This design was run with a modified .lib file in place of the original IHP SG13G2 PDK's. Gate delays, capacitances and power were changed (see the excerpt below), so these are not the results of the original IHP SG13G2. The PDK's .lef, .gds and wire RC files are unchanged.

$ cat src/rtl/uart_rx_mmio_pkg.sv
`default_nettype none
// ============================================================================
// Module      : uart_rx_mmio_pkg
// Description : Shared constants for the UART receiver: status bit indices,
//               deserialiser state encoding and read-data padding width.
//               UART_RX_PARITY_EN adds the PARITY state encoding.
// Revision    : 1.0 - initial release
// ============================================================================
package uart_rx_mmio_pkg;

    localparam int ST_VALID = 0;
    localparam int ST_FULL  = 1;
    localparam int ST_OVR   = 2;
    localparam int ST_FERR  = 3;
    localparam int ST_PERR  = 4;
    localparam int ST_W     = 5;

    localparam int PAD_W    = 24;

    localparam int STATE_W  = 3;
    localparam logic [STATE_W-1:0] S_IDLE   = 3'd0;
    localparam logic [STATE_W-1:0] S_START  = 3'd1;
    localparam logic [STATE_W-1:0] S_DATA   = 3'd2;
    localparam logic [STATE_W-1:0] S_STOP   = 3'd3;
    localparam logic [STATE_W-1:0] S_BREAK  = 3'd4;
`ifdef UART_RX_PARITY_EN
    localparam logic [STATE_W-1:0] S_PARITY = 3'd5;
`endif

    // Start-bit half wait, never zero so tiny divisors still resample.
    function automatic int half_bit(input int clks_per_bit);
        return (clks_per_bit / 2 > 0) ? clks_per_bit / 2 : 1;
    endfunction

endpackage
`default_nettype wire

$ cat src/rtl/uart_rx_fifo.sv
`default_nettype none
// ============================================================================
// Module      : uart_rx_fifo
// Description : Synchronous FIFO with first-word head output; a push while
//               full is accepted only when a pop frees a slot in that cycle.
// Revision    : 1.0 - initial release
// ============================================================================
module uart_rx_fifo #(
    parameter int DEPTH = 16,
    parameter int WIDTH = 8,
    parameter int CNT_W = $clog2(DEPTH) + 1
) (
    input  logic             clk,
    input  logic             rst,
    input  logic             i_push,
    input  logic [WIDTH-1:0] i_push_data,
    input  logic             i_pop,
    output logic [WIDTH-1:0] o_head,
    output logic [CNT_W-1:0] o_count,
    output logic             o_full,
    output logic             o_empty
);

    localparam int PTR_W = $clog2(DEPTH);
    localparam logic [CNT_W-1:0] c_full_count = CNT_W'(DEPTH);

    logic [WIDTH-1:0] r_mem [DEPTH];
    logic [PTR_W-1:0] r_wr_ptr;
    logic [PTR_W-1:0] r_rd_ptr;
    logic [CNT_W-1:0] r_count;
    logic             w_do_push;
    logic             w_do_pop;

    assign o_full    = (r_count == c_full_count);
    assign o_empty   = (r_count == '0);
    assign o_count   = r_count;
    assign o_head    = r_mem[r_rd_ptr];
    assign w_do_pop  = i_pop & ~o_empty;
    assign w_do_push = i_push & (~o_full | w_do_pop);

    always_ff @(posedge clk or posedge rst) begin
        if (rst) begin
            r_wr_ptr <= '0;
            r_rd_ptr <= '0;
            r_count  <= '0;
        end else begin
            if (w_do_push) r_wr_ptr <= r_wr_ptr + 1'b1;
            if (w_do_pop)  r_rd_ptr <= r_rd_ptr + 1'b1;
            case ({w_do_push, w_do_pop})
                2'b10:   r_count <= r_count + 1'b1;
                2'b01:   r_count <= r_count - 1'b1;
                default: r_count <= r_count;
            endcase
        end
    end

    always_ff @(posedge clk) begin
        if (w_do_push) r_mem[r_wr_ptr] <= i_push_data;
    end

endmodule
`default_nettype wire

$ cat src/rtl/uart_rx_mmio.sv
`default_nettype none
// ============================================================================
// Module      : uart_rx_mmio
// Description : UART receiver with RX FIFO and zero-latency MMIO read data
//               and status registers. Define UART_RX_PARITY_EN for even parity.
// Revision    : 1.0 - initial release
// ============================================================================
module uart_rx_mmio
    import uart_rx_mmio_pkg::*;
#(
    parameter int CLK_FREQ   = 100_000_000,
    parameter int BAUD       = 115200,
    parameter int FIFO_DEPTH = 16
) (
    input  logic        clk,
    input  logic        rst,
    input  logic        rx,
    input  logic        uart_rx_read_en,
    input  logic        uart_status_read_en,
    output logic [31:0] uart_rx_read_data,
    output logic [31:0] uart_status_read_data
);

    localparam int CLKS_PER_BIT = CLK_FREQ / BAUD;
    localparam int CNT_W        = $clog2(CLKS_PER_BIT + 1);
    localparam int FCNT_W       = $clog2(FIFO_DEPTH) + 1;
    localparam logic [CNT_W-1:0] c_bit_last  = CNT_W'(CLKS_PER_BIT - 1);
    localparam logic [CNT_W-1:0] c_half_last = CNT_W'(half_bit(CLKS_PER_BIT) - 1);

    logic               r_rx_meta, r_rx_sync;
    logic [STATE_W-1:0] r_state, w_state_next;
    logic [CNT_W-1:0]   r_clk_cnt, w_cnt_next;
    logic [2:0]         r_bit_cnt, w_bit_next;
    logic [7:0]         r_shift, w_shift_next;
    logic               r_rd_en_d, r_st_en_d;
    logic               r_ovr, r_ferr;
    logic               w_push, w_pop_req, w_st_clr;
    logic               w_ferr_evt, w_ovr_evt, w_perr_flag;
    logic [7:0]         w_head;
    logic [FCNT_W-1:0]  w_count;
    logic               w_full, w_empty;
    logic [ST_W-1:0]    w_status;
`ifdef UART_RX_PARITY_EN
    logic               r_par_bad, w_par_bad_next;
    logic               r_perr, w_perr_evt;
`endif

    assign w_pop_req = uart_rx_read_en & ~r_rd_en_d;
    assign w_st_clr  = uart_status_read_en & ~r_st_en_d;
    // A pop in the same cycle frees the slot, so only an unpaired push overruns.
    assign w_ovr_evt = w_push & w_full & ~w_pop_req;

    always_comb begin
        w_state_next = r_state;
        w_cnt_next   = r_clk_cnt + 1'b1;
        w_bit_next   = r_bit_cnt;
        w_shift_next = r_shift;
        w_push       = 1'b0;
        w_ferr_evt   = 1'b0;
`ifdef UART_RX_PARITY_EN
        w_par_bad_next = r_par_bad;
        w_perr_evt     = 1'b0;
`endif
        case (r_state)
            S_IDLE: begin
                w_cnt_next = '0;
                w_bit_next = '0;
`ifdef UART_RX_PARITY_EN
                w_par_bad_next = 1'b0;
`endif
                if (!r_rx_sync) w_state_next = S_START;
            end
            S_START: begin
                if (r_clk_cnt == c_half_last) begin
                    w_cnt_next   = '0;
                    w_state_next = r_rx_sync ? S_IDLE : S_DATA;
                end
            end
            S_DATA: begin
                if (r_clk_cnt == c_bit_last) begin
                    w_cnt_next   = '0;
                    w_shift_next = {r_rx_sync, r_shift[7:1]};
                    w_bit_next   = r_bit_cnt + 3'd1;
`ifdef UART_RX_PARITY_EN
                    if (r_bit_cnt == 3'd7) w_state_next = S_PARITY;
`else
                    if (r_bit_cnt == 3'd7) w_state_next = S_STOP;
`endif
                end
            end
`ifdef UART_RX_PARITY_EN
            S_PARITY: begin
                if (r_clk_cnt == c_bit_last) begin
                    w_cnt_next     = '0;
                    w_par_bad_next = (r_rx_sync != ^r_shift);
                    w_perr_evt     = w_par_bad_next;
                    w_state_next   = S_STOP;
                end
            end
`endif
            S_STOP: begin
                if (r_clk_cnt == c_bit_last) begin
                    w_cnt_next = '0;
                    if (r_rx_sync) begin
`ifdef UART_RX_PARITY_EN
                        w_push = ~r_par_bad;
`else
                        w_push = 1'b1;
`endif
                        w_state_next = S_IDLE;
                    end else begin
                        w_ferr_evt   = 1'b1;
                        w_state_next = S_BREAK;
                    end
                end
            end
            S_BREAK: begin
                w_cnt_next = '0;
                if (r_rx_sync) w_state_next = S_IDLE;
            end
            default: begin
                w_cnt_next   = '0;
                w_state_next = S_IDLE;
            end
        endcase
    end

    always_ff @(posedge clk or posedge rst) begin
        if (rst) begin
            r_rx_meta <= 1'b1;
            r_rx_sync <= 1'b1;
            r_state   <= S_IDLE;
            r_clk_cnt <= '0;
            r_bit_cnt <= '0;
            r_shift   <= '0;
            r_rd_en_d <= 1'b0;
            r_st_en_d <= 1'b0;
            r_ovr     <= 1'b0;
            r_ferr    <= 1'b0;
        end else begin
            r_rx_meta <= rx;
            r_rx_sync <= r_rx_meta;
            r_state   <= w_state_next;
            r_clk_cnt <= w_cnt_next;
            r_bit_cnt <= w_bit_next;
            r_shift   <= w_shift_next;
            r_rd_en_d <= uart_rx_read_en;
            r_st_en_d <= uart_status_read_en;
            // An error event in the clear cycle keeps its flag set.
            r_ovr     <= w_ovr_evt  | (r_ovr  & ~w_st_clr);
            r_ferr    <= w_ferr_evt | (r_ferr & ~w_st_clr);
        end
    end

`ifdef UART_RX_PARITY_EN
    always_ff @(posedge clk or posedge rst) begin
        if (rst) begin
            r_par_bad <= 1'b0;
            r_perr    <= 1'b0;
        end else begin
            r_par_bad <= w_par_bad_next;
            r_perr    <= w_perr_evt | (r_perr & ~w_st_clr);
        end
    end
    assign w_perr_flag = r_perr;
`else
    assign w_perr_flag = 1'b0;
`endif

    uart_rx_fifo #(
        .DEPTH (FIFO_DEPTH),
        .WIDTH (8),
        .CNT_W (FCNT_W)
    ) u_fifo (
        .clk         (clk),
        .rst         (rst),
        .i_push      (w_push),
        .i_push_data (r_shift),
        .i_pop       (w_pop_req),
        .o_head      (w_head),
        .o_count     (w_count),
        .o_full      (w_full),
        .o_empty     (w_empty)
    );

    always_comb begin
        w_status           = '0;
        w_status[ST_VALID] = (w_count != '0);
        w_status[ST_FULL]  = w_full;
        w_status[ST_OVR]   = r_ovr;
        w_status[ST_FERR]  = r_ferr;
        w_status[ST_PERR]  = w_perr_flag;
    end

    assign uart_status_read_data = {{(32 - ST_W){1'b0}}, w_status};
    assign uart_rx_read_data     = w_empty ? 32'd0 : {{PAD_W{1'b0}}, w_head};

endmodule
`default_nettype wire
$ cat config.mk
export PLATFORM = ihp-sg13g2
export DESIGN_NAME = uart_rx_mmio
export DESIGN_NICKNAME = d
export VERILOG_FILES = /design/src/rtl/uart_rx_mmio_pkg.sv /design/src/rtl/uart_rx_fifo.sv /design/src/rtl/uart_rx_mmio.sv
export SDC_FILE = /design/constraint.sdc
export NUM_CORES = 1
export LEC_CHECK = 0
export BUFFER_PORTS_ARGS = -buffer_cell sg13g2_buf_2
export CORE_ASPECT_RATIO = 1.25
export CORE_UTILIZATION = 55
export CTS_BUF_LIST = sg13g2_buf_16
export CTS_CLUSTER_DIAMETER = 150
export CTS_CLUSTER_SIZE = 5
export DETAILED_ROUTE_END_ITERATION = 7
export GPL_TIMING_DRIVEN = 0
export LIB_FILES = /design/modified/sg13g2_stdcell_typ_1p20V_25C.lib
export PLACE_DENSITY = 0.77
export REMOVE_ABC_BUFFERS = 1
export SYNTH_ARGS = -nofsm -noshare
export SYNTH_HDL_FRONTEND = slang
export SYNTH_SLANG_ARGS = --single-unit
$ cat constraint.sdc
create_clock -name clk -period 3.2 [get_ports clk]
set_input_delay 0.16 -clock clk [delete_from_list [all_inputs] [get_ports clk]]
set_output_delay 0.16 -clock clk [all_outputs]
set_load 0.02 [all_outputs]
$ cat ihp-sg13g2_excerpts/config.mk
# Excerpt of ihp-sg13g2/config.mk
# A value set with ?= is a default, which the design's own settings replace.
export DONT_USE_CELLS += \
sg13g2_lgcp_1 \
sg13g2_sighold \
sg13g2_slgcp_1 \
sg13g2_dfrbp_2
export IO_PLACER_V ?= Metal2
export IO_PLACER_H ?= Metal3
export MIN_ROUTING_LAYER    ?= Metal2
export MAX_ROUTING_LAYER    ?= Metal5
$ cat ihp-sg13g2_excerpts/tech.lef
# Excerpt of ihp-sg13g2/lef/sg13g2_tech.lef
LAYER Metal2
  TYPE ROUTING ;
  DIRECTION VERTICAL ;
  PITCH 0.48 ;
  WIDTH 0.20 ;
END Metal2
LAYER Metal3
  TYPE ROUTING ;
  DIRECTION HORIZONTAL ;
  PITCH 0.42 ;
  WIDTH 0.20 ;
END Metal3
LAYER Metal4
  TYPE ROUTING ;
  DIRECTION VERTICAL ;
  PITCH 0.48 ;
  WIDTH 0.20 ;
END Metal4
LAYER Metal5
  TYPE ROUTING ;
  DIRECTION HORIZONTAL ;
  PITCH 0.42 ;
  WIDTH 0.20 ;
END Metal5
# Excerpt of ihp-sg13g2/lef/sg13g2_stdcell.lef
SITE CoreSite
  CLASS CORE ;
  SIZE 0.48 BY 3.78 ;
END CoreSite
$ cat ihp-sg13g2_excerpts/setRC.tcl
# Excerpt of ihp-sg13g2/setRC.tcl
# kohm/um and pF/um, for estimates until the routed wires are extracted.
set_layer_rc -layer Metal2 -resistance 2.53519E-03 -capacitance 1.69121E-04
set_layer_rc -layer Metal3 -resistance 1.54329E-03 -capacitance 1.82832E-04
set_layer_rc -layer Metal4 -resistance 6.31424E-04 -capacitance 1.66454E-04
set_layer_rc -layer Metal5 -resistance 6.84051E-04 -capacitance 8.57431E-05
set_wire_rc -signal -resistance 2.07259E-03 -capacitance 1.73072E-04
set_wire_rc -clock -resistance 2.48603E-03 -capacitance 1.44812E-04
$ cat ihp-sg13g2_excerpts/modified/cells.lib
/* Modified .lib (not the original IHP SG13G2 values) */
/* An excerpt, not the whole library; the values are the modified ones that the flow read. Cells:
   for some kinds of gate, the type with the most total area after synthesis (run 1). Some cells of
   the worst setup path after layout (run 1) are included. Some of that path's arcs have their delay
   table, with only the index points near the path's slews and loads. Further tables are examples,
   with their first few index points only. Other cells, attributes and tables are omitted. */
/* /design/modified/sg13g2_stdcell_typ_1p20V_25C.lib (modified) */
library (sg13g2_stdcell_typ_1p20V_25C) {
  delay_model : table_lookup;
  capacitive_load_unit (1,pf);
  leakage_power_unit : "1pW";
  time_unit : "1ns";
  voltage_unit : "1V";
  input_threshold_pct_fall : 50;
  input_threshold_pct_rise : 50;
  nom_voltage : 1.2;
  output_threshold_pct_fall : 50;
  output_threshold_pct_rise : 50;
  slew_lower_threshold_pct_fall : 20;
  slew_lower_threshold_pct_rise : 20;
  slew_upper_threshold_pct_fall : 80;
  slew_upper_threshold_pct_rise : 80;
  power_lut_template (POWER_7x7ds1) {
    variable_1 : input_transition_time;
    variable_2 : total_output_net_capacitance;
  }
  lu_table_template (TIMING_DELAY_7x7ds1) {
    variable_1 : input_net_transition;
    variable_2 : total_output_net_capacitance;
  }
  power_lut_template (passive_POWER_7x1ds1) {
    variable_1 : input_transition_time;
  }
  cell (sg13g2_a21oi_1) {
    area : 9.072;
    cell_leakage_power : 157.978;
    pin (Y) {
      direction : "output";
      function : "!((A1*A2)+B1)";
      max_capacitance : 0.3;
      timing () {
        related_pin : "A1";
        timing_sense : negative_unate;
        timing_type : combinational;
        cell_rise (TIMING_DELAY_7x7ds1) {
          index_1 ("0.0186, 0.0966, 0.174");
          index_2 ("0.001, 0.0234, 0.039");
          values ( \
            "0.0778709, 0.296647, 0.446102", \
            "0.120595, 0.350529, 0.500688", \
            "0.143983, 0.39583, 0.5479" \
          );
        }
      }
    }
    pin (A1) {
      direction : "input";
      capacitance : 0.00367698;
    }
    pin (A2) {
      direction : "input";
      capacitance : 0.00372038;
    }
    pin (B1) {
      direction : "input";
      capacitance : 0.00351151;
    }
  }
  cell (sg13g2_and2_1) {
    area : 9.072;
    cell_leakage_power : 225.68;
    pin (X) {
      direction : "output";
      function : "(A*B)";
      max_capacitance : 0.3;
      timing () {
        related_pin : "B";
        timing_sense : positive_unate;
        timing_type : combinational;
        cell_fall (TIMING_DELAY_7x7ds1) {
          index_1 ("0.0186, 0.0966, 0.174");
          index_2 ("0.001, 0.0234");
          values ( \
            "0.0915528, 0.175768", \
            "0.145075, 0.230975", \
            "0.180084, 0.267993" \
          );
        }
      }
    }
    pin (A) {
      direction : "input";
      capacitance : 0.00277139;
    }
    pin (B) {
      direction : "input";
      capacitance : 0.00276437;
    }
  }
  cell (sg13g2_buf_1) {
    area : 7.2576;
    cell_leakage_power : 159.96;
    pin (X) {
      direction : "output";
      function : "A";
      max_capacitance : 0.3;
      internal_power () {
        related_pin : "A";
        rise_power (POWER_7x7ds1) {
          index_1 ("0.0186, 0.0966, 0.174");
          index_2 ("0.001, 0.0234");
          values ( \
            "0.00560013, 0.00600193", \
            "0.00533419, 0.00566353", \
            "0.00537142, 0.00561302" \
          );
        }
      }
    }
    pin (A) {
      direction : "input";
      capacitance : 0.00178808;
    }
  }
  cell (sg13g2_buf_2) {
    area : 9.072;
    pin (X) {
      direction : "output";
      function : "A";
      max_capacitance : 0.6;
      timing () {
        related_pin : "A";
        timing_sense : positive_unate;
        timing_type : combinational;
        cell_fall (TIMING_DELAY_7x7ds1) {
          index_1 ("0.0186, 0.0966");
          index_2 ("0.001, 0.0468");
          values ( \
            "0.0714258, 0.143405", \
            "0.113875, 0.187374" \
          );
        }
      }
    }
    pin (A) {
      direction : "input";
      capacitance : 0.00206922;
    }
  }
  cell (sg13g2_dfrbpq_1) {
    area : 48.9888;
    cell_leakage_power : 495.201;
    pin (Q) {
      direction : "output";
      function : "IQ";
      max_capacitance : 0.3;
      timing () {
        related_pin : "CLK";
        timing_sense : non_unate;
        timing_type : rising_edge;
        cell_rise (TIMING_DELAY_7x7ds1) {
          index_1 ("0.0186, 0.0966, 0.174");
          index_2 ("0.0234, 0.039");
          values ( \
            "0.241496, 0.28871", \
            "0.283075, 0.330416", \
            "0.310923, 0.358251" \
          );
        }
      }
    }
    pin (CLK) {
      direction : "input";
      capacitance : 0.00293586;
      internal_power () {
        rise_power (passive_POWER_7x1ds1) {
          index_1 ("0.0186, 0.0966, 0.174");
          values ( \
            "0.00740136, 0.00714254, 0.00716022" \
          );
        }
      }
    }
    pin (D) {
      direction : "input";
      capacitance : 0.0015048;
    }
    pin (RESET_B) {
      direction : "input";
      capacitance : 0.00539186;
    }
    ff (IQ,IQN) {
      clear : "RESET_B'";
      clocked_on : "CLK";
      next_state : "D";
    }
  }
  cell (sg13g2_inv_1) {
    area : 5.4432;
    cell_leakage_power : 56.7029;
    pin (Y) {
      direction : "output";
      function : "!(A)";
      max_capacitance : 0.3;
      timing () {
        related_pin : "A";
        timing_sense : negative_unate;
        timing_type : combinational;
        cell_rise (TIMING_DELAY_7x7ds1) {
          index_1 ("0.0186, 0.0966, 0.174");
          index_2 ("0.001, 0.0234, 0.039");
          values ( \
            "0.0298188, 0.123101, 0.185799", \
            "0.0577584, 0.1847, 0.249896", \
            "0.071716, 0.233493, 0.306294" \
          );
        }
      }
    }
    pin (A) {
      direction : "input";
      capacitance : 0.00263805;
    }
  }
  cell (sg13g2_mux2_1) {
    area : 18.144;
    cell_leakage_power : 487.751;
    pin (X) {
      direction : "output";
      function : "(!S*A0)+(S*A1)";
      max_capacitance : 0.3;
      internal_power () {
        related_pin : "S";
        rise_power (POWER_7x7ds1) {
          index_1 ("0.0186, 0.0966, 0.174");
          index_2 ("0.001, 0.0234, 0.039");
          values ( \
            "0.00653527, 0.00680931, 0.00682911", \
            "0.00646951, 0.00672965, 0.00677169", \
            "0.00644705, 0.00665621, 0.00670056" \
          );
        }
      }
    }
    pin (A0) {
      direction : "input";
      capacitance : 0.00264152;
    }
    pin (A1) {
      direction : "input";
      capacitance : 0.00274038;
    }
    pin (S) {
      direction : "input";
      capacitance : 0.00479779;
    }
  }
  cell (sg13g2_mux4_1) {
    area : 38.1024;
    pin (X) {
      direction : "output";
      function : "(A0*(!S0*!S1))+(A1*(S0*!S1))+(A2*(!S0*S1))+(A3*(S0*S1))";
      max_capacitance : 0.3;
      timing () {
        related_pin : "A3";
        timing_sense : positive_unate;
        timing_type : combinational;
        cell_fall (TIMING_DELAY_7x7ds1) {
          index_1 ("0.0966, 0.174");
          index_2 ("0.001, 0.0234, 0.039");
          values ( \
            "0.376144, 0.52644, 0.601396", \
            "0.422492, 0.573803, 0.648422" \
          );
        }
      }
    }
    pin (A0) {
      direction : "input";
      capacitance : 0.00264328;
    }
    pin (A1) {
      direction : "input";
      capacitance : 0.00262175;
    }
    pin (A2) {
      direction : "input";
      capacitance : 0.002642;
    }
    pin (A3) {
      direction : "input";
      capacitance : 0.00270067;
    }
    pin (S0) {
      direction : "input";
      capacitance : 0.00783634;
    }
    pin (S1) {
      direction : "input";
      capacitance : 0.00476715;
    }
  }
  cell (sg13g2_nand2_1) {
    area : 7.2576;
    cell_leakage_power : 142.992;
    pin (Y) {
      direction : "output";
      function : "!(A*B)";
      max_capacitance : 0.3;
      timing () {
        related_pin : "A";
        timing_sense : negative_unate;
        timing_type : combinational;
        cell_rise (TIMING_DELAY_7x7ds1) {
          index_1 ("0.0186, 0.0966, 0.174");
          index_2 ("0.001, 0.0234");
          values ( \
            "0.0231724, 0.0885975", \
            "0.0445797, 0.132103", \
            "0.0552629, 0.166574" \
          );
        }
      }
    }
    pin (A) {
      direction : "input";
      capacitance : 0.00300137;
    }
    pin (B) {
      direction : "input";
      capacitance : 0.00309724;
    }
  }
  cell (sg13g2_nor3_2) {
    area : 16.3296;
    cell_leakage_power : 168.996;
    pin (Y) {
      direction : "output";
      function : "!(A+B+C)";
      max_capacitance : 0.6;
      timing () {
        related_pin : "A";
        timing_sense : negative_unate;
        timing_type : combinational;
        cell_rise (TIMING_DELAY_7x7ds1) {
          index_1 ("0.0186, 0.0966");
          index_2 ("0.001, 0.0468, 0.078");
          values ( \
            "0.0942575, 0.370593, 0.555969", \
            "0.128102, 0.407526, 0.593573" \
          );
        }
      }
    }
    pin (A) {
      direction : "input";
      capacitance : 0.00696922;
    }
    pin (B) {
      direction : "input";
      capacitance : 0.00695968;
    }
    pin (C) {
      direction : "input";
      capacitance : 0.00674194;
    }
  }
  cell (sg13g2_o21ai_1) {
    area : 9.072;
    cell_leakage_power : 119.042;
    pin (Y) {
      direction : "output";
      function : "!((A1+A2)*B1)";
      max_capacitance : 0.3;
      timing () {
        related_pin : "A1";
        timing_sense : negative_unate;
        timing_type : combinational;
        cell_rise (TIMING_DELAY_7x7ds1) {
          index_1 ("0.0186, 0.0966");
          index_2 ("0.001, 0.0234, 0.039");
          values ( \
            "0.106278, 0.355567, 0.526265", \
            "0.151604, 0.407091, 0.578238" \
          );
        }
      }
    }
    pin (A1) {
      direction : "input";
      capacitance : 0.00407958;
    }
    pin (A2) {
      direction : "input";
      capacitance : 0.00404213;
    }
    pin (B1) {
      direction : "input";
      capacitance : 0.00388365;
    }
  }
  cell (sg13g2_or3_1) {
    area : 12.7008;
    cell_leakage_power : 124.361;
    pin (X) {
      direction : "output";
      function : "(A+B+C)";
      max_capacitance : 0.3;
      timing () {
        related_pin : "A";
        timing_sense : positive_unate;
        timing_type : combinational;
        cell_rise (TIMING_DELAY_7x7ds1) {
          index_1 ("0.0186, 0.0966, 0.174");
          index_2 ("0.001, 0.0234, 0.039");
          values ( \
            "0.0916701, 0.18772, 0.249788", \
            "0.149728, 0.246337, 0.308349", \
            "0.189199, 0.28736, 0.349317" \
          );
        }
      }
    }
    pin (A) {
      direction : "input";
      capacitance : 0.00272394;
    }
    pin (B) {
      direction : "input";
      capacitance : 0.00265401;
    }
    pin (C) {
      direction : "input";
      capacitance : 0.00252323;
    }
  }
  cell (sg13g2_tiehi) {
    area : 7.2576;
    cell_leakage_power : 111.487;
    pin (L_HI) {
      direction : "output";
      function : "1";
    }
  }
  cell (sg13g2_xnor2_1) {
    area : 14.5152;
    cell_leakage_power : 278.517;
    pin (Y) {
      direction : "output";
      function : "!(A^B)";
      max_capacitance : 0.3;
      timing () {
        related_pin : "A";
        timing_sense : non_unate;
        timing_type : combinational;
        cell_rise (TIMING_DELAY_7x7ds1) {
          index_1 ("0.0186, 0.0966, 0.174");
          index_2 ("0.001, 0.0234");
          values ( \
            "0.0598357, 0.205057", \
            "0.0901316, 0.240441", \
            "0.108952, 0.271004" \
          );
        }
      }
    }
    pin (A) {
      direction : "input";
      capacitance : 0.00668993;
    }
    pin (B) {
      direction : "input";
      capacitance : 0.00605509;
    }
  }
}
(results with the modified .lib)
**The excerpt's cells in the synthesized netlist (run 1)**

Instances and area:

| cell type | count | total area (sq um) |
|---|---|---|
| dfrbpq_1 | 171 | 8377.1 |
| mux2_1 | 136 | 2467.6 |
| mux4_1 | 40 | 1524.1 |
| buf_1 | 93 | 675.0 |
| nor3_2 | 11 | 179.6 |
| xnor2_1 | 12 | 174.2 |
| nand2_1 | 22 | 159.7 |
| and2_1 | 12 | 108.9 |
| o21ai_1 | 12 | 108.9 |
| a21oi_1 | 10 | 90.7 |
| buf_2 | 9 | 81.6 |
| inv_1 | 11 | 59.9 |
| or3_1 | 2 | 25.4 |
| tiehi | 1 | 7.3 |
| other types (20) | 87 | 992.4 |
| all cells | 629 | 15032.2 |

**Cell delays on the worst setup path of the routed design (run 1)**

Loads are pin plus wire capacitance. Wire resistance can move a delay away from a plain table lookup.

- Kind: reg-to-output
- Clock arrival at the launching flip-flop: 0.3130 ns

Arc by arc:

| cell type | timing arc | transitions | wire delay to the input (ns) | input transition (ns) | load capacitance (pF) | cell delay (ns) |
|---|---|---|---|---|---|---|
| dfrbpq_1 | CLK to Q | rise to rise | 0.0000 | 0.0246 | 0.0364 | 0.2832 |
| buf_1 | A to X | rise to rise | 0.0015 | 0.1668 | 0.0888 | 0.4088 |
| buf_1 | A to X | rise to rise | 0.0010 | 0.4261 | 0.0956 | 0.4866 |
| mux4_1 | S0 to X | rise to fall | 0.0025 | 0.4584 | 0.0058 | 0.6269 |
| mux4_1 | A3 to X | fall to fall | 0.0001 | 0.1016 | 0.0064 | 0.4156 |
| and2_1 | B to X | fall to fall | 0.0001 | 0.1081 | 0.0054 | 0.1670 |
| buf_2 | A to X | fall to fall | 0.0001 | 0.0489 | 0.0246 | 0.1251 |

- Arrival: 2.8316 ns
- Data required time: 3.0400 ns
- Slack: 0.2084 ns

(results with the modified .lib)
==> load_flow_metrics.sql, run 1 <==
INSERT INTO impl_metrics (metric_group, metric, value, unit) VALUES
('floorplanning', 'floorplan.core_area', '26700', 'um^2'),
('power_and_ir_drop', 'total_leakage_power', '1.17', 'uW'),
('yosys', 'synth_top_flop_cell', 'sg13g2_dfrbpq_1', ''),
('floorplanning', 'fp.dieArea', '40200', 'um^2'),
('critical_path', 'critical_path.endpoint_type', 'output pin', ''),
('yosys', 'yosys_synthesis_warning_count', '1', ''),
('timing', 'worstMarginPinSlew', '0.894', 'ns'),
('timing', 'post-route-min-period', '2.99', 'ns'),
('clocking', 'path_clk_slew', '0.02', 'ns'),
('critical_path', 'r2r-start', 'r_clk_cnt[3]$_DFF_PP0_', ''),
('critical_path', 'critPathMaxFanout', '8', ''),
('grt', 'gr-usage-all-layers', '8.71', '%'),
('yosys', 'synthCells', '629', ''),
('critical_path', 'r2r.worst_path.cells', '8', ''),
('routing', 'via_count', '4970', ''),
('grt', 'grt_first_pass_wirelength', '39.6', 'mm'),
('hold_path', 'hold_path_depth', '0', ''),
('floorplanning', 'initial_utilization', '56.2', '%'),
('routing', 'drcViolationCount', '0', ''),
('floorplanning', 'rows', '48', ''),
('timing', 'rsz0062_at_grt', 'false', ''),
('final_layout', 'layout.nets', '822', ''),
('routing', 'detail_route.wirelength.metal2', '14.0', 'mm'),
('placed_design', 'gp_congestion', '0.634', ''),
('timing', 'timing.slew.headroom', '64.3', '%'),
('clocking', 'tritoncts.num_buffers', '49', ''),
('clocking', 'ctsLongestPathBuffers', '3', ''),
('timing', 'layout_setup_ws', '0.208', 'ns'),
('timing', 'pins_over_their_fanout_limit', '1', ''),
('power_and_ir_drop', 'vdd_drop_max', '0.00507', 'V'),
('final_layout', 'layout-drive-gt1-share', '10.2', '%'),
('timing', 'finalCritPeriodShare', '93.5', '%'),
('routing', 'postRouteAntennaNets', '0', ''),
('timing', 'slew_violations', '0', ''),
('hold_path', 'timing.hold.worst_endpoint', 'r_rx_sync$_DFF_PP1_', ''),
('timing', 'finish_stage_setup_viols', '0', ''),
('clocking', 'ctsResizeCount', '0', ''),
('clocking', 'post_cts.repair.setup_buffers', '0', ''),
('floorplanning', 'n_tap_cell', '0', ''),
('clocking', 'tritoncts', 'built', ''),
('status', 'status', 'finished with violations', ''),
('timing', 'timing.fmax', '334', 'MHz'),
('critical_path', 'critical_path.cell_chain', 'buf_1 > buf_1 > mux4_1 > mux4_1 > and2_1 > buf_2', ''),
('critical_path', 'cp-start-kind', 'flop', ''),
('floorplanning', 'fp.dieW', '183', 'um'),
('grt', 'grt_overflow', '0', ''),
('final_layout', 'insertedDiodeCount', '0', ''),
('status', 'failed_checks', 'fanout limit', ''),
('placed_design', 'place_worst_setup_slack', '0.239', 'ns'),
('timing', 'final.setup.tns', '0', 'ns'),
('placed_design', 'place.port_buffers', '16', ''),
('critical_path', 'worstSetupPathType', 'reg2out', ''),
('critical_path', 'critPathBufInv', '3', ''),
('critical_path', 'r2r_setup_slack', '0.21', 'ns'),
('routing', 'route.metal4.wl', '729', 'um'),
('power_and_ir_drop', 'power_per_cell_area', '318', 'nW/um^2'),
('critical_path', 'worstPathArrival', '2.83', 'ns'),
('clocking', 'clock-sinks', '171', ''),
('grt', 'via_count_of_the_first_global_routing_pass', '5455', ''),
('final_layout', 'final_core_util', '68.4', '%'),
('hold_path', 'worst_min_delay_path_class', 'reg2reg', ''),
('clocking', 'clock-root-buffer', 'sg13g2_buf_16', ''),
('timing', 'clock-skew-final', '0.0183', 'ns'),
('yosys', 'mappedNetlistArea', '15000', 'um^2'),
('critical_path', 'critical-path-top-delay-family', 'multiplexers', ''),
('clocking', 'cts_max_level', '5', ''),
('routing', 'detailedRoute.firstIterationViolations', '271', ''),
('yosys', 'seq_area_frac_synth', '55.7', '%'),
('yosys', 'synth.distinct_cells', '34', ''),
('floorplanning', 'design.portCount', '69', ''),
('placed_design', 'detailed_place_hpwl', '19.2', 'mm');
[cell families (layout without fill, tap and decap cells)]
kind of cell / after synthesis / after routing / synth area share (%)
muxes: 176 / 176 / 26.6
DFF: 171 / 171 / 55.7
buffers and inverters: 118 / 137 / 6.04
and+or+nand+nor: 111 / 111 / 7.62
AOI/OAI and AO/OA: 32 / 32 / 2.14
xor gates and xnor gates: 19 / 19 / 1.83
other: 2 / 180 / 0.0966
[how the worst max path moves through the flow]
| stage | from | end | slack, ns | depth (start not counted) |
|---|---|---|---|---|
| 5_1_grt | r_clk_cnt[3]$_DFF_PP0_ | u_fifo.r_mem[4][6]$_DFFE_PP_ | 0.002 | 8 |
| 3_5_place_dp | r_clk_cnt[3]$_DFF_PP0_ | u_fifo.r_mem[4][7]$_DFFE_PP_ | 0.24 | 8 |
| 4_1_cts | u_fifo.r_rd_ptr[0]$_DFFE_PP0P_ | uart_rx_read_data[1] | 0.13 | 6 |
| 2_1_floorplan | r_clk_cnt[3]$_DFF_PP0_ | u_fifo.r_mem[0][0]$_DFFE_PP_ | -0.38 | 5 |
| 6_report | u_fifo.r_rd_ptr[0]$_DFFE_PP0P_ | uart_rx_read_data[1] | 0.21 | 6 |
| 3_3_place_gp | r_clk_cnt[3]$_DFF_PP0_ | u_fifo.r_mem[0][4]$_DFFE_PP_ | -1.30 | 5 |
[cell type report]
type | count | area [um^2]
clock buffer | 49 | 2220
clock inverter | 11 | 59.9
fill | 1100 | 8440
inverter | 11 | 59.9
multi-input combinational | 338 | 5730
sequential | 171 | 8380
tie | 180 | 1310
timing repair buffer | 66 | 535
[state kept, by name, indices dropped and copies added (netlist names)]
register         cells
r_ferr               1
u_fifo.r_wr_ptr      4
r_bit_cnt            3
r_state              3
r_shift              8
r_st_en_d            1
u_fifo.r_mem       128
r_rd_en_d            1
r_clk_cnt           10
u_fifo.o_count       5
r_ovr                1
r_rx_sync            1
u_fifo.r_rd_ptr      4
r_rx_meta            1
[repair_timing]
action | in CTS | in global routing
hold buffers | 3 | 0
endpoints found under the hold margin | 3 | 0
setup endpoints to repair | 0 | 0
[synth_stat cells (2+ instances only)]
library cell,count,area (um^2)
sg13g2_buf_2,9,81.6
sg13g2_nor2_1,17,123
sg13g2_xor2_1,7,102
sg13g2_a21oi_1,10,90.7
sg13g2_nand4_1,6,65.3
sg13g2_mux4_1,40,1520
sg13g2_inv_1,11,59.9
sg13g2_buf_4,3,43.5
sg13g2_buf_1,93,675
sg13g2_and2_1,12,109
sg13g2_a21o_1,7,88.9
sg13g2_o21ai_1,12,109
sg13g2_nor4_1,2,21.8
sg13g2_nand2b_1,5,45.4
sg13g2_nand3b_1,2,25.4
sg13g2_nand3_1,9,81.6
sg13g2_a22oi_1,3,32.5
sg13g2_mux2_1,136,2470
sg13g2_xnor2_1,12,174
sg13g2_or3_1,2,25.4
sg13g2_nor3_1,7,63.5
sg13g2_nand2_1,22,160
sg13g2_nor4_2,6,131
sg13g2_or2_1,2,18.1
sg13g2_and3_1,3,38.1
sg13g2_dfrbpq_1,171,8380
sg13g2_nor2b_1,2,18.1
sg13g2_nor3_2,11,180
sg13g2_buf_8,2,47.2
[stage by stage]
stage	cell area, um^2	cells
6_report	18300	826
5_1_grt	18300	826
4_1_cts	18300	826
3_5_place_dp	16000	763
3_3_place_gp	15600	716
2_1_floorplan	15500	700
[report_power, final]
| part | switching [uW] | internal, uW | total (uW) |
|---|---|---|---|
| combinational | 363 | 449 | 812 |
| clock | 750 | 2180 | 2930 |
| sequential | 78.6 | 2010 | 2080 |
| total | 1190 | 4630 | 5820 |
[cell usage in the layout, fill, tap and decap left out, types with 3 or more instances in the layout]
master	n
sg13g2_nor3_1	7
sg13g2_nand4_1	6
sg13g2_dlygate4sd3_1	3
sg13g2_buf_16	49
sg13g2_nor3_2	11
sg13g2_mux4_1	40
sg13g2_o21ai_1	12
sg13g2_xor2_1	7
sg13g2_tielo	52
sg13g2_nand3_1	9
sg13g2_nand2_1	22
sg13g2_a22oi_1	3
sg13g2_inv_1	22
sg13g2_nand2b_1	5
sg13g2_and3_1	3
sg13g2_a21oi_1	10
sg13g2_nor4_2	6
sg13g2_mux2_1	136
sg13g2_and2_1	12
sg13g2_buf_2	16
sg13g2_tiehi	128
sg13g2_dfrbpq_1	171
sg13g2_nor2_1	17
sg13g2_a21o_1	7
sg13g2_xnor2_1	12
sg13g2_buf_1	47
[metal layers]
metal	vias up	share of wire (%)	global-route usage [%]
Metal5	-	0	0
Metal4	0	2.8	0.481
Metal1	2566	-	-
Metal3	87	42	13.1
Metal2	2317	55	22.4
[worst reg2reg max path, stage by stage (launching register included)]
cell and delay [ns]:
sg13g2_dfrbpq_1 0.23, sg13g2_nand2b_2 0.15, sg13g2_nor4_2 0.21, sg13g2_buf_1 0.24, sg13g2_nand4_1 0.16, sg13g2_buf_1 0.22, sg13g2_buf_1 0.26, sg13g2_nor4_2 0.79
sg13g2_mux2_1 0.57
(Power assumes the default switching activity.)
==> inputs of run 2 (changes only) <==
--- a/config.mk
+++ b/config.mk
@@ -7,6 +7,7 @@
 export LEC_CHECK = 0
 export BUFFER_PORTS_ARGS = -buffer_cell sg13g2_buf_2
 export CORE_ASPECT_RATIO = 1.25
+export CORE_MARGIN = 20
 export CORE_UTILIZATION = 55
 export CTS_BUF_LIST = sg13g2_buf_16
 export CTS_CLUSTER_DIAMETER = 150
(results with the modified .lib)
==> run 2 against run 1 <==
The run still ends with fanout limit unresolved. Highest routed layer unchanged. Largest power group unchanged. First-iteration DRC count increased by 20%. Combinational power is 2% higher. Cell count increased by 0.85%. Global-route usage fell by 0.21 points. Via count increased by 2.2%.
==> load_flow_metrics.sql, run 2 (synthesis gave the netlist of run 1 again) <==
INSERT INTO impl_metrics (metric_group, metric, value, unit) VALUES
('status', 'status', 'finished with violations', ''),
('status', 'failed_checks', 'fanout limit', ''),
('floorplanning', 'rows', '48', ''),
('final_layout', 'layout-drive-gt1-share', '10.6', '%'),
('timing', 'finish_stage_setup_viols', '0', ''),
('final_layout', 'area_growth', '22.1', '%'),
('grt', 'via_count_of_the_first_global_routing_pass', '5501', ''),
('timing', 'timing.fmax', '334', 'MHz'),
('timing', 'clock-skew-final', '0.00580', 'ns'),
('placed_design', 'gp_congestion', '0.586', ''),
('final_layout', 'final_design_area_no_fill', '18400', 'um^2'),
('critical_path', 'worstSetupPathType', 'reg2reg', ''),
('power_and_ir_drop', 'vdd_drop_max', '0.00309', 'V'),
('final_layout', 'layout_top_registers', 'u_fifo.r_mem (128), r_clk_cnt (10), r_shift (8)', ''),
('final_layout', 'insertedDiodeCount', '0', ''),
('final_layout', 'largest-register', 'u_fifo.r_mem', ''),
('grt', 'grt_max_degree', '17', ''),
('routing', 'routed_wl', '26.2', 'mm'),
('timing', 'pins_over_their_fanout_limit', '1', ''),
('floorplanning', 'initial_utilization', '56.2', '%'),
('clocking', 'ctsResizeCount', '0', ''),
('clocking', 'worst_skew_pair.late_latency', '0.32', 'ns'),
('routing', 'metal3WireLength', '11.0', 'mm'),
('grt', 'grt_first_pass_wirelength', '40.5', 'mm'),
('critical_path', 'critical_path_required', '3.37', 'ns'),
('floorplanning', 'floorplan.core_area', '26700', 'um^2'),
('floorplanning', 'dieHeight', '225', 'um'),
('routing', 'routed_wire_length_per_instance', '31.5', 'um'),
('clocking', 'tritoncts', 'built', ''),
('routing', 'detail_route.wirelength.metal2', '14.1', 'mm'),
('floorplanning', 'fp.dieArea', '42200', 'um^2'),
('critical_path', 'critical_path.endpoint_type', 'flop', ''),
('final_layout', 'filler_cell_count', '1112', ''),
('clocking', 'clock-root-buffer', 'sg13g2_buf_16', ''),
('placed_design', 'place.port_buffers', '16', ''),
('clocking', 'path_clk_slew', '0.03', 'ns'),
('timing', 'rsz0062_at_grt', 'false', ''),
('routing', 'route.metal4.wl', '1.14', 'mm'),
('critical_path', 'critPathMaxFanout', '8', ''),
('routing', 'postRouteAntennaNets', '0', ''),
('grt', 'gr-usage-all-layers', '8.51', '%'),
('final_layout', 'final_common_cell', 'sg13g2_dfrbpq_1', ''),
('hold_path', 'worst_min_delay_path_class', 'reg2reg', ''),
('routing', 'drcViolationCount', '0', ''),
('timing', 'holdWs', '0.214', 'ns'),
('timing', 'post-route-min-period', '2.99', 'ns'),
('timing', 'finalCritPeriodShare', '93.4', '%'),
('routing', 'drt_first_pass_iters', '4', ''),
('final_layout', 'largest_register_ff_count', '128', ''),
('final_layout', 'layout.nets', '829', ''),
('clocking', 'tritoncts.num_buffers', '49', ''),
('floorplanning', 'fp.dieW', '188', 'um'),
('timing', 'hold_violations', '0', ''),
('placed_design', 'detailed_place_hpwl', '19.1', 'mm'),
('routing', 'via_count', '5081', ''),
('timing', 'timing.slew.headroom', '67.4', '%'),
('clocking', 'cts_max_level', '5', ''),
('floorplanning', 'n_tap_cell', '0', ''),
('power_and_ir_drop', 'power_per_cell_area', '318', 'nW/um^2'),
('critical_path', 'worstPathArrival', '3.16', 'ns'),
('power_and_ir_drop', 'total_leakage_power', '1.16', 'uW'),
('timing', 'slew_violations', '0', ''),
('job', 'timing.max_cap.violations', '0', ''),
('critical_path', 'cp-start-kind', 'flop', ''),
('grt', 'initial_antenna_violation_count', '0', ''),
('routing', 'detailedRoute.firstIterationViolations', '325', ''),
('timing', 'worstMarginPinSlew', '0.818', 'ns'),
('routing', 'post_drt_via_cell_ratio', '6.10', ''),
('grt', 'grt_overflow', '0', ''),
('floorplanning', 'design.portCount', '69', ''),
('routing', 'route.top_layer_used', 'Metal4', ''),
('timing', 'final.setup.tns', '0', 'ns'),
('clocking', 'ctsLongestPathBuffers', '3', ''),
('clocking', 'clock-sinks', '171', ''),
('final_layout', 'layout.cells.most_common_list', '171 x sg13g2_dfrbpq_1, 136 x sg13g2_mux2_1, 128 x sg13g2_tiehi', ''),
('placed_design', 'postPlaceCellArea', '16000', 'um^2');
-- run 2: cell types whose count changed in the layout (fill, tap and decap cells not counted) --
cell	change
sg13g2_buf_2	+4
sg13g2_buf_1	+3
-- run 2: area by class of cell --
class	instances	area [um^2]	share of cell area [%]
repair buffers	73	593	3.23
flip-flops and latches	171	8380	45.6
multi-input cells	338	5730	31.2
inverters	11	59.9	0.326
clock buffers	49	2220	12.1
tie cells	180	1310	7.12
clock inverters	11	59.9	0.326
-- run 2: stage by stage --
stage                     instances  utilization (%)  setup WS (ns)  total power [uW]
after global placement          716             58.4          -1.36              2930
after floorplan                 700                -         -0.381              2760
final                           833             68.6          0.210              5830
after CTS                       829             68.5         0.0647              5840
after detailed placement        766             59.8         0.0872              2910
after global routing            833             68.6         0.0807              6000
-- run 2: report_power, final --
group,internal [uW],total (uW),switching [uW]
clock,2180,2920,746
sequential,2010,2070,67.5
combinational,452,832,379
-- run 2: layer usage --
layer | track usage, % | up-vias
Metal1 | - | 2584
Metal2 | 22.2 | 2384
Metal3 | 12.6 | 113
Metal4 | 0.443 | 0
Metal5 | 0 | -
-- run 2: path summary, 6_finish.rpt --
path	from	endpoint	slack, ns	cells after the start
setup reg to reg	r_clk_cnt[3]$_DFF_PP0_	u_fifo.r_mem[6][3]$_DFFE_PP_	0.21	8
max in group asynchronous	rst	r_bit_cnt[2]$_DFFE_PP0P_	2.43	4
min in group asynchronous	rst	u_fifo.r_wr_ptr[0]$_DFFE_PP0P_	0.30	3
setup / recovery	r_clk_cnt[3]$_DFF_PP0_	u_fifo.r_mem[6][3]$_DFFE_PP_	0.21	8
hold / removal	r_rx_meta$_DFF_PP1_	r_rx_sync$_DFF_PP1_	0.21	0
hold reg to reg	r_rx_meta$_DFF_PP1_	r_rx_sync$_DFF_PP1_	0.21	0
-- run 2: worst max-delay path: stages, from the launching register on --
cell	delay (ns)
sg13g2_dfrbpq_1	0.24
sg13g2_nand2b_2	0.15
sg13g2_nor4_2	0.21
sg13g2_buf_1	0.25
sg13g2_nand4_1	0.16
sg13g2_buf_1	0.24
sg13g2_buf_1	0.30
sg13g2_nor3_2	0.73
sg13g2_mux2_1	0.57
-- run 2: timing repair --
item / in CTS / in global routing
hold buffers: 3 / 0
setup endpoints to repair: 0 / 16
endpoints found under the hold margin: 3 / 0
setup buffers: 0 / 4
==> inputs of run 3 (changes only) <==
--- a/config.mk
+++ b/config.mk
@@ -5,6 +5,7 @@
 export SDC_FILE = /design/constraint.sdc
 export NUM_CORES = 1
 export LEC_CHECK = 0
+export ABC_AREA = 1
 export BUFFER_PORTS_ARGS = -buffer_cell sg13g2_buf_2
 export CORE_ASPECT_RATIO = 1.25
 export CORE_MARGIN = 20
@@ -15,7 +16,7 @@
 export DETAILED_ROUTE_END_ITERATION = 7
 export GPL_TIMING_DRIVEN = 0
 export LIB_FILES = /design/modified/sg13g2_stdcell_typ_1p20V_25C.lib
-export PLACE_DENSITY = 0.77
+export PLACE_DENSITY = 0.76
 export REMOVE_ABC_BUFFERS = 1
 export SYNTH_ARGS = -nofsm -noshare
 export SYNTH_HDL_FRONTEND = slang
(results with the modified .lib)
==> run 3 against run 2 <==
Synthesized cell count rose by 64%. Worst setup slack improved by 0.13 ns. The run still ends with fanout limit unresolved. Sequential cell count did not move. Sequential share of layout area fell by 1.5 points. Sequential power barely moved. Via count rose by 45%. Highest routed layer is now Metal5. Largest power group unchanged. Worst hold slack got worse by 0.0044 ns. Total power rose by 7.5%. Critical path type is now reg2out. Cell count rose by 51%. Clock skew fell by 0.0013 ns. Largest cell class unchanged.
==> load_flow_metrics.sql, run 3 <==
INSERT INTO impl_metrics (metric_group, metric, value, unit) VALUES
('final_layout', 'insertedDiodeCount', '0', ''),
('timing', 'post-route-min-period', '2.86', 'ns'),
('grt', 'grt_max_degree', '17', ''),
('timing', 'timing.fmax', '349', 'MHz'),
('routing', 'metal3WireLength', '13.2', 'mm'),
('floorplanning', 'rows', '49', ''),
('routing', 'post_drt_via_cell_ratio', '5.83', ''),
('routing', 'route.top_layer_used', 'Metal5', ''),
('placed_design', 'dp_cells', '1197', ''),
('placed_design', 'place.port_buffers', '16', ''),
('final_layout', 'layout_top_registers', 'u_fifo.r_mem (128), r_clk_cnt (10), r_shift (8)', ''),
('timing', 'timing.slew.headroom', '84.3', '%'),
('yosys', 'yosysTopAreaCell', 'sg13g2_dfrbpq_1', ''),
('yosys', 'synth.distinct_cells', '32', ''),
('timing', 'worstMarginPinSlew', '0.395', 'ns'),
('grt', 'grt_first_pass_wirelength', '49.5', 'mm'),
('clocking', 'tritoncts', 'built', ''),
('timing', 'slew_violations', '0', ''),
('critical_path', 'critical_path.endpoint_type', 'output pin', ''),
('final_layout', 'filler_cell_count', '1313', ''),
('yosys', 'netlist_top_cells_area', 'sg13g2_dfrbpq_1 54%, sg13g2_nand2_1 12%, sg13g2_o21ai_1 8.8%', ''),
('grt', 'via_count_of_the_first_global_routing_pass', '7154', ''),
('power_and_ir_drop', 'total_leakage_power', '1.14', 'uW'),
('yosys', 'seq_area_frac_synth', '53.8', '%'),
('critical_path', 'cp-start-kind', 'flop', ''),
('status', 'status', 'finished with violations', ''),
('clocking', 'clock-root-buffer', 'sg13g2_buf_16', ''),
('final_layout', 'area_growth', '21.7', '%'),
('power_and_ir_drop', 'power_per_cell_area', '331', 'nW/um^2'),
('clocking', 'cts_max_level', '5', ''),
('timing', 'hold_violations', '0', ''),
('yosys', 'yosys_synthesis_warning_count', '1', ''),
('timing', 'finalCritPeriodShare', '89.4', '%'),
('floorplanning', 'fp.dieArea', '43500', 'um^2'),
('timing', 'finish_stage_setup_viols', '0', ''),
('routing', 'drcViolationCount', '0', ''),
('power_and_ir_drop', 'vdd_drop_max', '0.00346', 'V'),
('final_layout', 'final_core_util', '68.1', '%'),
('routing', 'route.metal4.wl', '2.60', 'mm'),
('clocking', 'clock-sinks', '171', ''),
('timing', 'clock-skew-final', '0.00447', 'ns'),
('floorplanning', 'design.portCount', '69', ''),
('clocking', 'worst_skew_pair.late_latency', '0.32', 'ns'),
('floorplanning', 'initial_utilization', '56.0', '%'),
('critical_path', 'r2r_setup_slack', '0.36', 'ns'),
('floorplanning', 'n_tap_cell', '0', ''),
('clocking', 'ctsLongestPathBuffers', '3', ''),
('critical_path', 'critPathMaxFanout', '8', ''),
('critical_path', 'worstSetupPathType', 'reg2out', ''),
('critical_path', 'worstPathArrival', '2.70', 'ns'),
('yosys', 'yosys.cell_count.top_type', 'sg13g2_nand2_1', ''),
('yosys', 'synth_seq_cells', '171', ''),
('critical_path', 'critical_path_required', '3.04', 'ns'),
('grt', 'gr-usage-all-layers', '10.1', '%'),
('yosys', 'post_synth_most_frequent_cells', '258 x sg13g2_nand2_1, 171 x sg13g2_dfrbpq_1, 151 x sg13g2_o21ai_1', ''),
('yosys', 'mappedNetlistArea', '15600', 'um^2'),
('final_layout', 'layout.cells.most_common_list', '258 x sg13g2_nand2_1, 171 x sg13g2_dfrbpq_1, 151 x sg13g2_o21ai_1', ''),
('clocking', 'post_cts.repair.setup_buffers', '0', ''),
('yosys', 'synthCells', '1029', ''),
('final_layout', 'final_design_area_no_fill', '19000', 'um^2'),
('final_layout', 'layout-drive-gt1-share', '6.35', '%'),
('routing', 'postRouteAntennaNets', '0', ''),
('routing', 'detailedRoute.firstIterationViolations', '538', ''),
('timing', 'rsz0062_at_grt', 'false', ''),
('timing', 'layout_setup_ws', '0.338', 'ns'),
('routing', 'routed_wl', '32.4', 'mm'),
('final_layout', 'largest_register_ff_count', '128', ''),
('final_layout', 'final-instance-count-excl-fill', '1260', ''),
('yosys', 'per_instance_average_area_after_synthesis', '15.1', 'um^2'),
('yosys', 'yosys.area.top_type_share', '53.8', '%'),
('placed_design', 'postPlaceCellArea', '16600', 'um^2'),
('placed_design', 'gp_congestion', '0.494', ''),
('routing', 'routed_wire_length_per_instance', '25.7', 'um'),
('final_layout', 'largest-register', 'u_fifo.r_mem', ''),
('floorplanning', 'floorplan.core_area', '27800', 'um^2'),
('clocking', 'tritoncts.num_buffers', '49', ''),
('job', 'timing.max_cap.violations', '0', ''),
('grt', 'grt_overflow', '0', ''),
('clocking', 'postCtsHoldBufs', '3', ''),
('final_layout', 'layout.nets', '1256', ''),
('yosys', 'synth_top_flop_cell', 'sg13g2_dfrbpq_1', ''),
('floorplanning', 'fp.dieW', '191', 'um'),
('grt', 'initial_antenna_violation_count', '0', ''),
('placed_design', 'detailed_place_hpwl', '23.7', 'mm'),
('timing', 'pins_over_their_fanout_limit', '1', ''),
('status', 'failed_checks', 'fanout limit', ''),
('hold_path', 'worst_min_delay_path_class', 'reg2reg', ''),
('floorplanning', 'dieHeight', '228', 'um'),
('final_layout', 'final_common_cell', 'sg13g2_nand2_1', ''),
('routing', 'detail_route.wirelength.metal2', '16.5', 'mm'),
('placed_design', 'place_worst_setup_slack', '0.501', 'ns'),
('routing', 'drt_first_pass_iters', '5', ''),
('clocking', 'path_clk_slew', '0.03', 'ns'),
('clocking', 'ctsResizeCount', '0', ''),
('routing', 'via_count', '7346', '');
run 3: through the flow:
stage	hold WS [ns]	power (uW)	TNS (ns)
4_1_cts	0.211	6260	0
3_3_place_gp	0.201	3220	-7.83
3_5_place_dp	0.203	3310	0
5_1_grt	0.214	6500	0
6_report	0.209	6270	0
2_1_floorplan	0.195	2810	0
run 3: logic make-up after synthesis:
kind of cell / share of synthesized area [%]
AOI/OAI and AO/OA: 9.84
other: 0.0932
xor gates and xnor gates: 0.839
buffers and inverters: 9.91
DFF: 53.8
and+or+nand+nor: 25.5
run 3: metal layers:
| layer | vias up | GRT usage (%) |
|---|---|---|
| Metal1 | 3702 | - |
| Metal2 | 3336 | 26.4 |
| Metal3 | 302 | 14.4 |
| Metal4 | 6 | 1.05 |
| Metal5 | - | 0 |
run 3: worst max-delay path, stage by stage (launching register included):
cell and delay, ns:
sg13g2_dfrbpq_1 0.24, sg13g2_buf_1 0.22, sg13g2_buf_1 0.27, sg13g2_inv_1 0.09
sg13g2_buf_1 0.16, sg13g2_buf_1 0.24, sg13g2_buf_1 0.26, sg13g2_o21ai_1 0.21
sg13g2_nand2_1 0.08, sg13g2_nand4_1 0.09, sg13g2_nand3_1 0.12, sg13g2_a21o_1 0.22
sg13g2_inv_1 0.06, sg13g2_buf_2 0.12
run 3: final timing paths:
path	start	end	cells after the start
setup / recovery	u_fifo.r_rd_ptr[0]$_DFFE_PP0P_	uart_rx_read_data[3]	13
max in group asynchronous	rst	r_shift[2]$_DFFE_PP0P_	5
min in group asynchronous	rst	r_shift[0]$_DFFE_PP0P_	2
setup reg to reg	r_clk_cnt[9]$_DFF_PP0_	u_fifo.r_mem[10][0]$_DFFE_PP_	12
hold reg to reg	r_rx_meta$_DFF_PP1_	r_rx_sync$_DFF_PP1_	0
hold / removal	r_rx_meta$_DFF_PP1_	r_rx_sync$_DFF_PP1_	0
run 3: layout make-up:
class	count	area, um^2	area share (%)
inverters	79	459	2.42
multi-input cells	655	5640	29.8
tie cells	180	1310	6.89
clock inverters	11	59.9	0.316
repair buffers	115	891	4.70
flip-flops and latches	171	8380	44.2
clock buffers	49	2220	11.7
run 3: power by group:
group / internal (uW) / switching, uW
Clock: 2180 / 766
Sequential: 2020 / 62.3
Combinational: 322 / 916
Total: 4520 / 1740
